--- src/rtl/regfile_wb_scheduler_pkg.sv ---
// ---------------------------------------------------------------------------
// regfile_wb_scheduler_pkg
//   Shared constants, the write-request record and small helpers used by the
//   regfile write-port scheduler and its result FIFO.
//
//   Contents:
//     ADDR_W / DATA_W   default GPR address / data widths
//     NUM_GPR           number of architectural GPRs (busy scoreboard width)
//     ZERO_REG          hard-wired zero register index
//     wb_req_t          {valid, addr, data} write request record
//     gpr_onehot()      address -> scoreboard bit vector, zero register masked
// ---------------------------------------------------------------------------
package regfile_wb_scheduler_pkg;

    localparam int ADDR_W  = 5;
    localparam int DATA_W  = 32;
    localparam int NUM_GPR = 32;

    localparam logic [ADDR_W-1:0] ZERO_REG = 5'd0;

    // One candidate for the regfile write port.
    typedef struct packed {
        logic              valid;
        logic [ADDR_W-1:0] addr;
        logic [DATA_W-1:0] data;
    } wb_req_t;

    // Decode a GPR address into a scoreboard vector. The zero register bit is
    // always cleared so that no set/clear can ever touch busy[0].
    function automatic logic [NUM_GPR-1:0] gpr_onehot(input logic [ADDR_W-1:0] addr);
        logic [NUM_GPR-1:0] vec;
        vec           = '0;
        vec[addr]     = 1'b1;
        vec[ZERO_REG] = 1'b0;
        return vec;
    endfunction

endpackage : regfile_wb_scheduler_pkg

--- src/rtl/regfile_wb_scheduler_fifo.sv ---
// ---------------------------------------------------------------------------
// wb_result_fifo
//   Synchronous FIFO holding long-latency results ({addr, data}) until the
//   regfile write port is free. Push uses a valid/ready handshake; the head is
//   always visible and is removed by asserting pop.
//
//   Ports:
//     clk, rst     clock, synchronous active-high reset (empties the FIFO)
//     push_valid   offer an entry; accepted when push_valid && push_ready
//     push_ready   FIFO not full (a same-cycle pop is not taken into account)
//     push_addr    entry destination GPR
//     push_data    entry data
//     pop          remove the head at the edge (ignored when empty)
//     pop_valid    FIFO not empty, head_* are meaningful
//     head_addr    head entry destination GPR
//     head_data    head entry data
// ---------------------------------------------------------------------------
module wb_result_fifo #(
    parameter int DEPTH  = 2,
    parameter int ADDR_W = 5,
    parameter int DATA_W = 32
) (
    input  logic              clk,
    input  logic              rst,
    input  logic              push_valid,
    output logic              push_ready,
    input  logic [ADDR_W-1:0] push_addr,
    input  logic [DATA_W-1:0] push_data,
    input  logic              pop,
    output logic              pop_valid,
    output logic [ADDR_W-1:0] head_addr,
    output logic [DATA_W-1:0] head_data
);
    import regfile_wb_scheduler_pkg::*;

    localparam int PTR_W   = $clog2(DEPTH);
    localparam int ENTRY_W = ADDR_W + DATA_W;
    localparam logic [PTR_W:0] PTR_ONE = {{PTR_W{1'b0}}, 1'b1};

    logic [ENTRY_W-1:0] mem_d [DEPTH];
    logic [ENTRY_W-1:0] mem_q [DEPTH];
    logic [PTR_W:0]     wr_ptr_d;
    logic [PTR_W:0]     wr_ptr_q;
    logic [PTR_W:0]     rd_ptr_d;
    logic [PTR_W:0]     rd_ptr_q;

    logic               full_s;
    logic               empty_s;
    logic               do_push_s;
    logic               do_pop_s;
    logic [PTR_W-1:0]   wr_idx_s;
    logic [PTR_W-1:0]   rd_idx_s;

    // Pointers carry one extra wrap bit: equal -> empty, only wrap bit differs -> full.
    always_comb begin
        wr_idx_s  = wr_ptr_q[PTR_W-1:0];
        rd_idx_s  = rd_ptr_q[PTR_W-1:0];
        empty_s   = (wr_ptr_q == rd_ptr_q);
        full_s    = (wr_ptr_q[PTR_W] != rd_ptr_q[PTR_W]) && (wr_idx_s == rd_idx_s);
        do_push_s = push_valid && !full_s;
        do_pop_s  = pop && !empty_s;
    end

    // Next-state for storage and pointers.
    always_comb begin
        mem_d = mem_q;
        if (do_push_s) begin
            mem_d[wr_idx_s] = {push_addr, push_data};
        end else begin
            mem_d = mem_q;
        end

        if (do_push_s) begin
            wr_ptr_d = wr_ptr_q + PTR_ONE;
        end else begin
            wr_ptr_d = wr_ptr_q;
        end

        if (do_pop_s) begin
            rd_ptr_d = rd_ptr_q + PTR_ONE;
        end else begin
            rd_ptr_d = rd_ptr_q;
        end
    end

    // FIFO state registers.
    always_ff @(posedge clk) begin
        if (rst) begin
            wr_ptr_q <= '0;
            rd_ptr_q <= '0;
            for (int i = 0; i < DEPTH; i++) begin
                mem_q[i] <= '0;
            end
        end else begin
            wr_ptr_q <= wr_ptr_d;
            rd_ptr_q <= rd_ptr_d;
            for (int i = 0; i < DEPTH; i++) begin
                mem_q[i] <= mem_d[i];
            end
        end
    end

    // Head is read straight from storage; it is only consumed when pop_valid.
    always_comb begin
        push_ready = !full_s;
        pop_valid  = !empty_s;
        {head_addr, head_data} = mem_q[rd_idx_s];
    end

endmodule : wb_result_fifo

--- src/rtl/regfile_wb_scheduler.sv ---
// ---------------------------------------------------------------------------
// regfile_wb_scheduler
//   Shares the single register-file write port between the pipeline WB stage
//   and a long-latency (MUL/DIV) unit. A 32-entry busy scoreboard tracks GPRs
//   waiting for long-latency results and stalls ID on RAW/WAW hazards. Results
//   that cannot be written immediately wait in wb_result_fifo.
//
//   Write-port priority: WB (non-zero destination) > FIFO head > (bypass).
//
//   Optional feature, macro LU_WB_BYPASS_EN:
//     defined   - with no WB request and an empty FIFO, an lu_done handshake
//                 writes the regfile in the same cycle and skips the FIFO.
//     undefined - every result goes through the FIFO (>= 1 cycle latency).
//
//   Ports:
//     clk, rst                        clock, synchronous active-high reset
//     wb_valid/addr/data              pipeline WB write request
//     lu_issue_valid/addr             long-latency op issued, marks dest busy
//     lu_done_valid/addr/data/ready   long-latency result handshake
//     id_rs/rt_addr, id_rs/rt_ena     ID source operands
//     id_rd_addr, id_rd_wena          ID destination
//     issue_stall                     hold ID stage (RAW/WAW on busy GPR)
//     rf_wena/waddr/wdata             register-file write port
//     busy_mask                       scoreboard state (registered)
//     proto_err                       sticky protocol-error flag
// ---------------------------------------------------------------------------
module regfile_wb_scheduler #(
    parameter int ADDR_W      = regfile_wb_scheduler_pkg::ADDR_W,
    parameter int DATA_W      = regfile_wb_scheduler_pkg::DATA_W,
    parameter int QUEUE_DEPTH = 2
) (
    input  logic              clk,
    input  logic              rst,
    input  logic              wb_valid,
    input  logic [ADDR_W-1:0] wb_addr,
    input  logic [DATA_W-1:0] wb_data,
    input  logic              lu_issue_valid,
    input  logic [ADDR_W-1:0] lu_issue_addr,
    input  logic              lu_done_valid,
    input  logic [ADDR_W-1:0] lu_done_addr,
    input  logic [DATA_W-1:0] lu_done_data,
    output logic              lu_done_ready,
    input  logic [ADDR_W-1:0] id_rs_addr,
    input  logic              id_rs_ena,
    input  logic [ADDR_W-1:0] id_rt_addr,
    input  logic              id_rt_ena,
    input  logic [ADDR_W-1:0] id_rd_addr,
    input  logic              id_rd_wena,
    output logic              issue_stall,
    output logic              rf_wena,
    output logic [ADDR_W-1:0] rf_waddr,
    output logic [DATA_W-1:0] rf_wdata,
    output logic [regfile_wb_scheduler_pkg::NUM_GPR-1:0] busy_mask,
    output logic              proto_err
);
    import regfile_wb_scheduler_pkg::*;

    logic [NUM_GPR-1:0] busy_d;
    logic [NUM_GPR-1:0] busy_q;
    logic               proto_err_d;
    logic               proto_err_q;

    wb_req_t            wb_req_s;
    logic               lu_done_ready_s;
    logic               lu_accept_s;
    logic               lu_nonzero_s;
    logic               fifo_push_s;
    logic               fifo_push_ready_s;
    logic               fifo_pop_s;
    logic               fifo_pop_valid_s;
    logic [ADDR_W-1:0]  fifo_head_addr_s;
    logic [DATA_W-1:0]  fifo_head_data_s;
    logic               bypass_s;

    logic               rf_wena_s;
    logic [ADDR_W-1:0]  rf_waddr_s;
    logic [DATA_W-1:0]  rf_wdata_s;

    logic [NUM_GPR-1:0] set_vec_s;
    logic [NUM_GPR-1:0] clr_vec_s;
    logic               err_done_s;
    logic               err_issue_s;
    logic               issue_stall_s;

    // Result handshake; a write to the zero register is accepted but dropped.
    always_comb begin
        wb_req_s.valid  = wb_valid && (wb_addr != ZERO_REG);
        wb_req_s.addr   = wb_addr;
        wb_req_s.data   = wb_data;
        lu_done_ready_s = !rst && fifo_push_ready_s;
        lu_accept_s     = lu_done_valid && lu_done_ready_s;
        lu_nonzero_s    = (lu_done_addr != ZERO_REG);
        fifo_push_s     = lu_accept_s && lu_nonzero_s && !bypass_s;
    end

    // Fixed-priority arbitration of the single regfile write port.
    always_comb begin
        rf_wena_s  = 1'b0;
        rf_waddr_s = '0;
        rf_wdata_s = '0;
        fifo_pop_s = 1'b0;
        bypass_s   = 1'b0;
        if (rst) begin
            rf_wena_s = 1'b0;
        end else if (wb_req_s.valid) begin
            rf_wena_s  = 1'b1;
            rf_waddr_s = wb_req_s.addr;
            rf_wdata_s = wb_req_s.data;
        end else if (fifo_pop_valid_s) begin
            rf_wena_s  = 1'b1;
            rf_waddr_s = fifo_head_addr_s;
            rf_wdata_s = fifo_head_data_s;
            fifo_pop_s = 1'b1;
        end else begin
`ifdef LU_WB_BYPASS_EN
            // Port idle and nothing queued ahead: write the result straight through.
            if (lu_accept_s && lu_nonzero_s) begin
                rf_wena_s  = 1'b1;
                rf_waddr_s = lu_done_addr;
                rf_wdata_s = lu_done_data;
                bypass_s   = 1'b1;
            end else begin
                rf_wena_s = 1'b0;
            end
`else
            rf_wena_s = 1'b0;
`endif
        end
    end

    wb_result_fifo #(
        .DEPTH  (QUEUE_DEPTH),
        .ADDR_W (ADDR_W),
        .DATA_W (DATA_W)
    ) u_fifo (
        .clk        (clk),
        .rst        (rst),
        .push_valid (fifo_push_s),
        .push_ready (fifo_push_ready_s),
        .push_addr  (lu_done_addr),
        .push_data  (lu_done_data),
        .pop        (fifo_pop_s),
        .pop_valid  (fifo_pop_valid_s),
        .head_addr  (fifo_head_addr_s),
        .head_data  (fifo_head_data_s)
    );

    // Scoreboard next state: a long-latency write clears, an issue sets, set wins.
    always_comb begin
        if (fifo_pop_s) begin
            clr_vec_s = gpr_onehot(fifo_head_addr_s);
        end else if (bypass_s) begin
            clr_vec_s = gpr_onehot(lu_done_addr);
        end else begin
            clr_vec_s = '0;
        end

        if (lu_issue_valid) begin
            set_vec_s = gpr_onehot(lu_issue_addr);
        end else begin
            set_vec_s = '0;
        end

        busy_d = (busy_q & ~clr_vec_s) | set_vec_s;
    end

    // Protocol errors: result for a register nobody waits on, or double issue.
    always_comb begin
        err_done_s  = lu_accept_s && lu_nonzero_s && !busy_q[lu_done_addr];
        err_issue_s = lu_issue_valid && (lu_issue_addr != ZERO_REG) && busy_q[lu_issue_addr];
        proto_err_d = proto_err_q || err_done_s || err_issue_s;
    end

    // ID hazard detection from the registered scoreboard; busy[0] is never set.
    always_comb begin
        if (rst) begin
            issue_stall_s = 1'b0;
        end else begin
            issue_stall_s = (id_rs_ena  && busy_q[id_rs_addr]) ||
                            (id_rt_ena  && busy_q[id_rt_addr]) ||
                            (id_rd_wena && busy_q[id_rd_addr]);
        end
    end

    // Scoreboard and error-flag registers.
    always_ff @(posedge clk) begin
        if (rst) begin
            busy_q      <= '0;
            proto_err_q <= 1'b0;
        end else begin
            busy_q      <= busy_d;
            proto_err_q <= proto_err_d;
        end
    end

    // Output drive.
    always_comb begin
        lu_done_ready = lu_done_ready_s;
        issue_stall   = issue_stall_s;
        rf_wena       = rf_wena_s;
        rf_waddr      = rf_waddr_s;
        rf_wdata      = rf_wdata_s;
        busy_mask     = busy_q;
        proto_err     = proto_err_q;
    end

endmodule : regfile_wb_scheduler

--- config.mk ---
export PLATFORM = asap7
export DESIGN_NAME = regfile_wb_scheduler
export DESIGN_NICKNAME = d
export VERILOG_FILES = /design/src/rtl/regfile_wb_scheduler_pkg.sv /design/src/rtl/regfile_wb_scheduler_fifo.sv /design/src/rtl/regfile_wb_scheduler.sv
export SDC_FILE = /design/constraint.sdc
export NUM_CORES = 1
export LEC_CHECK = 0
export BUFFER_PORTS_ARGS = -buffer_cell BUFx2_ASAP7_75t_R
export CORE_MARGIN = 1.5
export CORE_UTILIZATION = 23
export CORNER = WC
export DETAILED_ROUTE_END_ITERATION = 10
export PLACE_DENSITY = 0.44
export SLEW_MARGIN = 20
export SYNTH_ARGS = -nofsm -noshare
export SYNTH_HDL_FRONTEND = slang
export SYNTH_SLANG_ARGS = --single-unit
--- constraint.sdc ---
# times in ps, capacitances in fF
create_clock -name clk -period 507 [get_ports clk]
set_input_delay 50.7 -clock clk [delete_from_list [all_inputs] [get_ports clk]]
set_output_delay 50.7 -clock clk [all_outputs]
set_load 10 [all_outputs]
==> results of run 1 <==
[through the flow]
stage | TNS, ps | instances
floorplan | -8.17 | 1012
global placement | -11.5 | 1238
detailed placement | -8.17 | 1238
CTS | -157 | 1258
global route | -1103 | 1270
finish | -344 | 1270
[cells in the final DEF (no fill, tap or decap), types with 10 or more instances in the layout]
master    instances
AND3x1           36
AO21x1           44
OA211x2         144
OR3x1            33
AO32x1           37
DFFHQNx1        109
BUFx8            10
OA21x2           40
BUFx3            12
NOR2x1           18
NAND2x1         219
BUFx6f           56
INVx1            55
BUFx2           193
AOI21x1          20
INVx2            11
[flip-flops by register name (all words and copies together) (netlist names)]
| register | count |
|---|---|
| u_fifo.mem_q | 74 |
| u_fifo.wr_ptr_q | 2 |
| proto_err | 1 |
| u_fifo.rd_ptr_q | 2 |
| busy_mask | 31 |
[what timing repair did]
item                       4_1_cts  5_1_grt
gates resized for setup        142       30
hold endpoints to repair         0        0
pin swaps                       23       15
gates cloned                     2        3
setup endpoints to repair       38       75
setup buffers                    3        9
[area by class of cell]
cell class                      instances  area (um^2)
Multi-Input combinational cell        635         63.8
Tie cell                                1       0.0437
Timing Repair Buffer                  276         26.8
Sequential cell                       110         32.1
Inverter                               69         3.51
Fill cell                            2293          359
Clock buffer                           11         1.90
Clock inverter                          4        0.642
Tap cell                              164         4.78
[layer usage]
layer / GRT usage / wire (um)
M7: 0 / 0
M4: 0.0241 / 299
M5: 0.0226 / 162
M3: 0.130 / 1730
M6: 0 / 0
M2: 0.142 / 1410
[worst max-delay path: cells and delay by family (launching register included)]
family / cells / cell delay, ps
AOI/OAI and AO/OA: 5 / 227
DFF: 1 / 105
buffers and inverters: 2 / 74
and+or+nand+nor: 1 / 45
[power groups by stage]
stage | Sequential [mW] | Clock [mW] | Combinational, mW
6_report | 0.224 | 0.139 | 0.163
5_1_grt | 0.225 | 0.147 | 0.171
4_1_cts | 0.224 | 0.142 | 0.158
3_5_place_dp | 0.232 | 0 | 0.146
3_3_place_gp | 0.232 | 0 | 0.146
2_1_floorplan | 0.230 | 0 | 0.129
[path summary, 6_finish.rpt]
kind | from | to | cells past startpoint
worst max-delay path | busy_mask[10] | issue_stall | 8
worst min-delay path | lu_done_data[9] | u_fifo.mem_q[46] | 2
worst max register to register | u_fifo.rd_ptr_q[0] | u_fifo.wr_ptr_q[1] | 9
worst min register to register | busy_mask[1] | busy_mask[1] | 2
[logic make-up (layout without fill, tap and decap cells)]
logic type | after synthesis | after routing | share of synthesized area
flip-flops | 110 | 110 | 0.280
AND/OR/NAND/NOR | 342 | 342 | 0.266
other | 1 | 1 | 0.000382
XOR/XNOR | 5 | 5 | 0.00713
buffers and inverters | 266 | 360 | 0.168
AO/OA/AOI/OAI | 288 | 288 | 0.278
==> results.sh, run 1 <==
export IMPL_synth_distinct_cells=29
export IMPL_final_layout_size_suffix_gt1_frac=0.467
export IMPL_port_buffers=173
export IMPL_cts_made_buffers=9
export IMPL_path_common_cell="OA21x2"
export IMPL_grt_pass1_vias=8397
export IMPL_antenna_left=0
export IMPL_pre_cts_ws_ps=-8.17
export IMPL_critical_path_class="flip-flop to primary output"
export IMPL_drv_cap=0
export IMPL_p_leak_nw=1950
export IMPL_arrival_ps=538
export IMPL_stdcell_area_um2=134
export IMPL_synth_cells=1012
export IMPL_power_internal_mw=0.353
export IMPL_pwr_share_clk=0.264
export IMPL_grt_remaining_overflow=0
export IMPL_vias=9319
export IMPL_synth_flop_cell="DFFHQNx1"
export IMPL_die_area_um2=641
export IMPL_hold_path_class="input pin to flip-flop"
export IMPL_yosysMostFrequentCell="NAND2x1"
export IMPL_routedWlPerCell_um=2.84
export IMPL_max_freq_mhz=1700
export IMPL_cts_max_level=3
export IMPL_place_area_um2=124
export IMPL_first_iter_violations=219
export IMPL_p_seq_frac=0.426
export IMPL_rsz0062_at_grt="yes"
export IMPL_dr_pass1_iters=4
export IMPL_cts_tree="done"
export IMPL_cts_root_buf="BUFx8"
export IMPL_cts_sinks=110
export IMPL_ys_ff_latch=110
export IMPL_outcome="finished with violations"
export IMPL_worstMarginPinSlew_ps=188
export IMPL_dp_hpwl_um=2650
export IMPL_finalCoreUtilization=0.271
export IMPL_n_antenna_cell=0
export IMPL_cts_path_max_buffers=2
export IMPL_ys_seq_area_frac=0.280
export IMPL_routed_wl_um=3610
export IMPL_rows=82
export IMPL_synth_area_um2=114
export IMPL_routed_via_density=7.34
export IMPL_worstSetupEndpointType="primary output"
export IMPL_syn_to_final_growth_pct=16.6
export IMPL_synth_warning_count=1
export IMPL_power_mw=0.526
export IMPL_die_x_um=25.3
export IMPL_start_kind="flip-flop"
export IMPL_period_needed_ps=589
export IMPL_p_per_area_mw_per_mm2=3940
export IMPL_hold_slack_ps=13.9
export IMPL_core_area_um2=493
export IMPL_setup_viol=38
export IMPL_violations="negative setup slack"
export IMPL_cpPeakStageDelay_ps=105
export IMPL_hold_viol_final=0
export IMPL_synthesis_nets=1114
export IMPL_p_sw_frac=0.326
export IMPL_synth_common_cells="NAND2x1 (224), BUFx2 (148), OA211x2 (144)"
export IMPL_rrSetupSlack_ps=13
export IMPL_synth_top_area_share=0.280
export IMPL_finalMaxSlewViolations=0
export IMPL_synth_top_cell_by_area="DFFHQNx1"
export IMPL_setup_slack_ps=-82.0
export IMPL_gp_congestion=0.578
export IMPL_power_switching_mw=0.172
export IMPL_grt_usage=0.0653
export IMPL_clk_latency_ps=86
export IMPL_initial_core_util=0.232
export IMPL_cp_slowest_cell="DFFHQNx1"
export IMPL_combPwrFrac=0.310
export IMPL_grt_pass1_wl_um=5130
export IMPL_crit_required_ps=456
export IMPL_clk_pin_slew_worst_paths_ps=33
export IMPL_cp_max_fo=3
export IMPL_synthArstFlopShare=0
export IMPL_drc=0
export IMPL_avgSynthCellArea_um2=0.113
export IMPL_synth_area_leaders="DFFHQNx1 (28%), NAND2x1 (17%), OA211x2 (15%)"
export IMPL_path_cells="INVx1 -> OA211x2 -> OA21x2 -> OA21x2 -> OR3x1 -> AO33x2 -> OA21x2 -> BUFx6f"
export IMPL_pin_count=175
export IMPL_fin_worst_skew_ps=7.16
export IMPL_min_period_over_period=1.16
export IMPL_fin_nets=1204
export IMPL_grt_max_degree=57
export IMPL_fp_dieH_um=25.3
export IMPL_max_slew_margin=0.412
export IMPL_cts_hold_buf=0
export IMPL_peakVddDrop_v=0.00141
(Power assumes the default switching activity.)
==> run 2, diff against run 1 <==
PLACE_DENSITY = default   (was 0.44)
PLACE_DENSITY_LB_ADDON = 0.3   (was default)
==> results.sh, run 2 (same netlist as run 1, synthesis figures left out) <==
export IMPL_outcome="finished with violations"
export IMPL_violations="negative setup slack"
export IMPL_wl_m2_um=1460
export IMPL_port_buffers=173
export IMPL_die_area_um2=641
export IMPL_cts_made_buffers=9
export IMPL_fp_dieH_um=25.3
export IMPL_arrival_ps=552
export IMPL_grt_max_degree=83
export IMPL_pin_count=175
export IMPL_rsz0062_at_grt="yes"
export IMPL_p_per_area_mw_per_mm2=4210
export IMPL_antenna_left=0
export IMPL_crit_path_end="issue_stall"
export IMPL_drv_cap=0
export IMPL_cts_tree="done"
export IMPL_first_iter_violations=174
export IMPL_critical_path_class="flip-flop to primary output"
export IMPL_reg2reg_from="u_fifo.rd_ptr_q[0]"
export IMPL_clk_pin_slew_worst_paths_ps=36
export IMPL_cts_sinks=110
export IMPL_worst_path_buf_inv=1
export IMPL_wl_m3_um=1620
export IMPL_initial_core_util=0.232
export IMPL_rows=82
export IMPL_worstSetupEndpointType="primary output"
export IMPL_crit_required_ps=456
export IMPL_cts_root_buf="BUFx8"
export IMPL_path_cells="NAND2x1 -> OA211x2 -> OR3x1 -> OA211x2 -> OR3x1 -> OA211x2 -> OA21x2 -> BUFx6f"
export IMPL_cts_path_max_buffers=2
export IMPL_cp_max_fo=4
export IMPL_cpPeakStageDelay_ps=116
export IMPL_dr_pass1_iters=4
export IMPL_place_inst=1238
export IMPL_cp_slowest_cell="DFFHQNx1"
export IMPL_n_antenna_cell=0
export IMPL_seq_area_um2=32.1
export IMPL_peakVddDrop_v=0.00140
export IMPL_final_layout_size_suffix_gt1_frac=0.456
export IMPL_regMostFlops="u_fifo.mem_q"
export IMPL_startpoint="busy_mask[6]"
export IMPL_min_period_over_period=1.19
export IMPL_largest_reg_flops=74
export IMPL_vias=9324
export IMPL_p_leak_nw=1900
export IMPL_period_needed_ps=603
export IMPL_multiInputGateArea_um2=63.3
export IMPL_core_area_um2=493
export IMPL_final_common_cell="NAND2x1"
export IMPL_finalMaxSlewViolations=0
export IMPL_hold_path_class="input pin to flip-flop"
export IMPL_layoutNonFillerInstCount=1267
export IMPL_routed_via_density=7.36
export IMPL_setup_viol=38
export IMPL_grt_pass1_wl_um=5060
export IMPL_rrSetupSlack_ps=17
export IMPL_cts_max_level=3
export IMPL_grt_pass1_vias=8536
export IMPL_max_freq_mhz=1660
export IMPL_r2r_end="u_fifo.mem_q[66]"
export IMPL_worstMarginPinSlew_ps=208
export IMPL_max_slew_margin=0.350
export IMPL_routedWlPerCell_um=2.78
export IMPL_fin_nets=1200
export IMPL_nFillCells=2256
export IMPL_dp_hpwl_um=2590
export IMPL_routed_wl_um=3530
export IMPL_path_common_cell="OA211x2"
export IMPL_setup_slack_ps=-96.0
export IMPL_cp_depth=8
export IMPL_route_m4_wl_um=296
export IMPL_final_cell_mix="NAND2x1 (223), BUFx2 (195), OA211x2 (144)"
export IMPL_grt_usage=0.0642
export IMPL_grt_remaining_overflow=0
export IMPL_die_x_um=25.3
export IMPL_gp_congestion=0.578
export IMPL_syn_to_final_growth_pct=15.7
export IMPL_fin_worst_skew_ps=7.83
export IMPL_clk_latency_ps=89
export IMPL_path_delay_family="compound AO/OA/AOI/OAI gates"
export IMPL_hold_viol_final=0
export IMPL_stdcell_area_um2=132
export IMPL_drc=0
export IMPL_finalCoreUtilization=0.269
export IMPL_r2r_cells=8
export IMPL_place_area_um2=124
export IMPL_start_kind="flip-flop"
export IMPL_cts_hold_buf=0
run 2: changes by cell type in the layout (fill, tap and decap cells not counted), sizes merged:
cell | previous run | this run
BUF | 287 | 285
INV | 71 | 70
run 2: worst min path at each step:
stage / slack, ps / startpoint / to / depth (start not counted)
final: 8 / rst / busy_mask[2] / 2
after detailed placement: 98 / busy_mask[1] / busy_mask[1] / 2
after global routing: 4 / rst / busy_mask[2] / 2
after floorplan: 88 / lu_issue_valid / busy_mask[2] / 3
after CTS: 5 / rst / busy_mask[1] / 2
after global placement: 97 / busy_mask[2] / busy_mask[2] / 2
run 2: per-layer routing:
layer,vias to the layer above,share of wire,global-route usage
M7,-,0,0
M4,91,0.084,0.0236
M3,508,0.46,0.123
M2,5159,0.41,0.146
M6,0,0,0
M1,3564,-,-
M5,2,0.042,0.0208
run 2: report_power, final:
group	switching, mW	internal, mW
Sequential	0.00783	0.216
Combinational	0.0848	0.0718
Clock	0.0805	0.0952
Total	0.173	0.383
run 2: area by class of cell:
| cell class | count | share of cell area |
|---|---|---|
| Timing Repair Buffer | 272 | 0.192 |
| Clock inverter | 3 | 0.00572 |
| Clock buffer | 13 | 0.0216 |
| Multi-Input combinational cell | 635 | 0.478 |
| Sequential cell | 110 | 0.242 |
| Tap cell | 164 | 0.0361 |
| Inverter | 69 | 0.0245 |
| Tie cell | 1 | 0.000330 |
run 2: repair_timing:
action / in CTS / in global routing
setup buffers: 0 / 10
hold endpoints to repair: 0 / 0
pin swaps: 0 / 18
gates resized for setup: 46 / 95
endpoints found under the setup margin: 38 / 68
cloned: 1 / 2
run 2: stage by stage:
step                setup TNS, ps  setup slack, ps  power (mW)  hold WS, ps
finish                       -807            -96.0       0.558         7.78
global route                -1394             -103       0.576         4.25
CTS                         -1764            -93.0       0.553         4.93
detailed placement          -9.51            -9.51       0.378         98.1
global placement            -10.5            -10.5       0.378         97.1
floorplan                   -8.17            -8.17       0.360         87.8
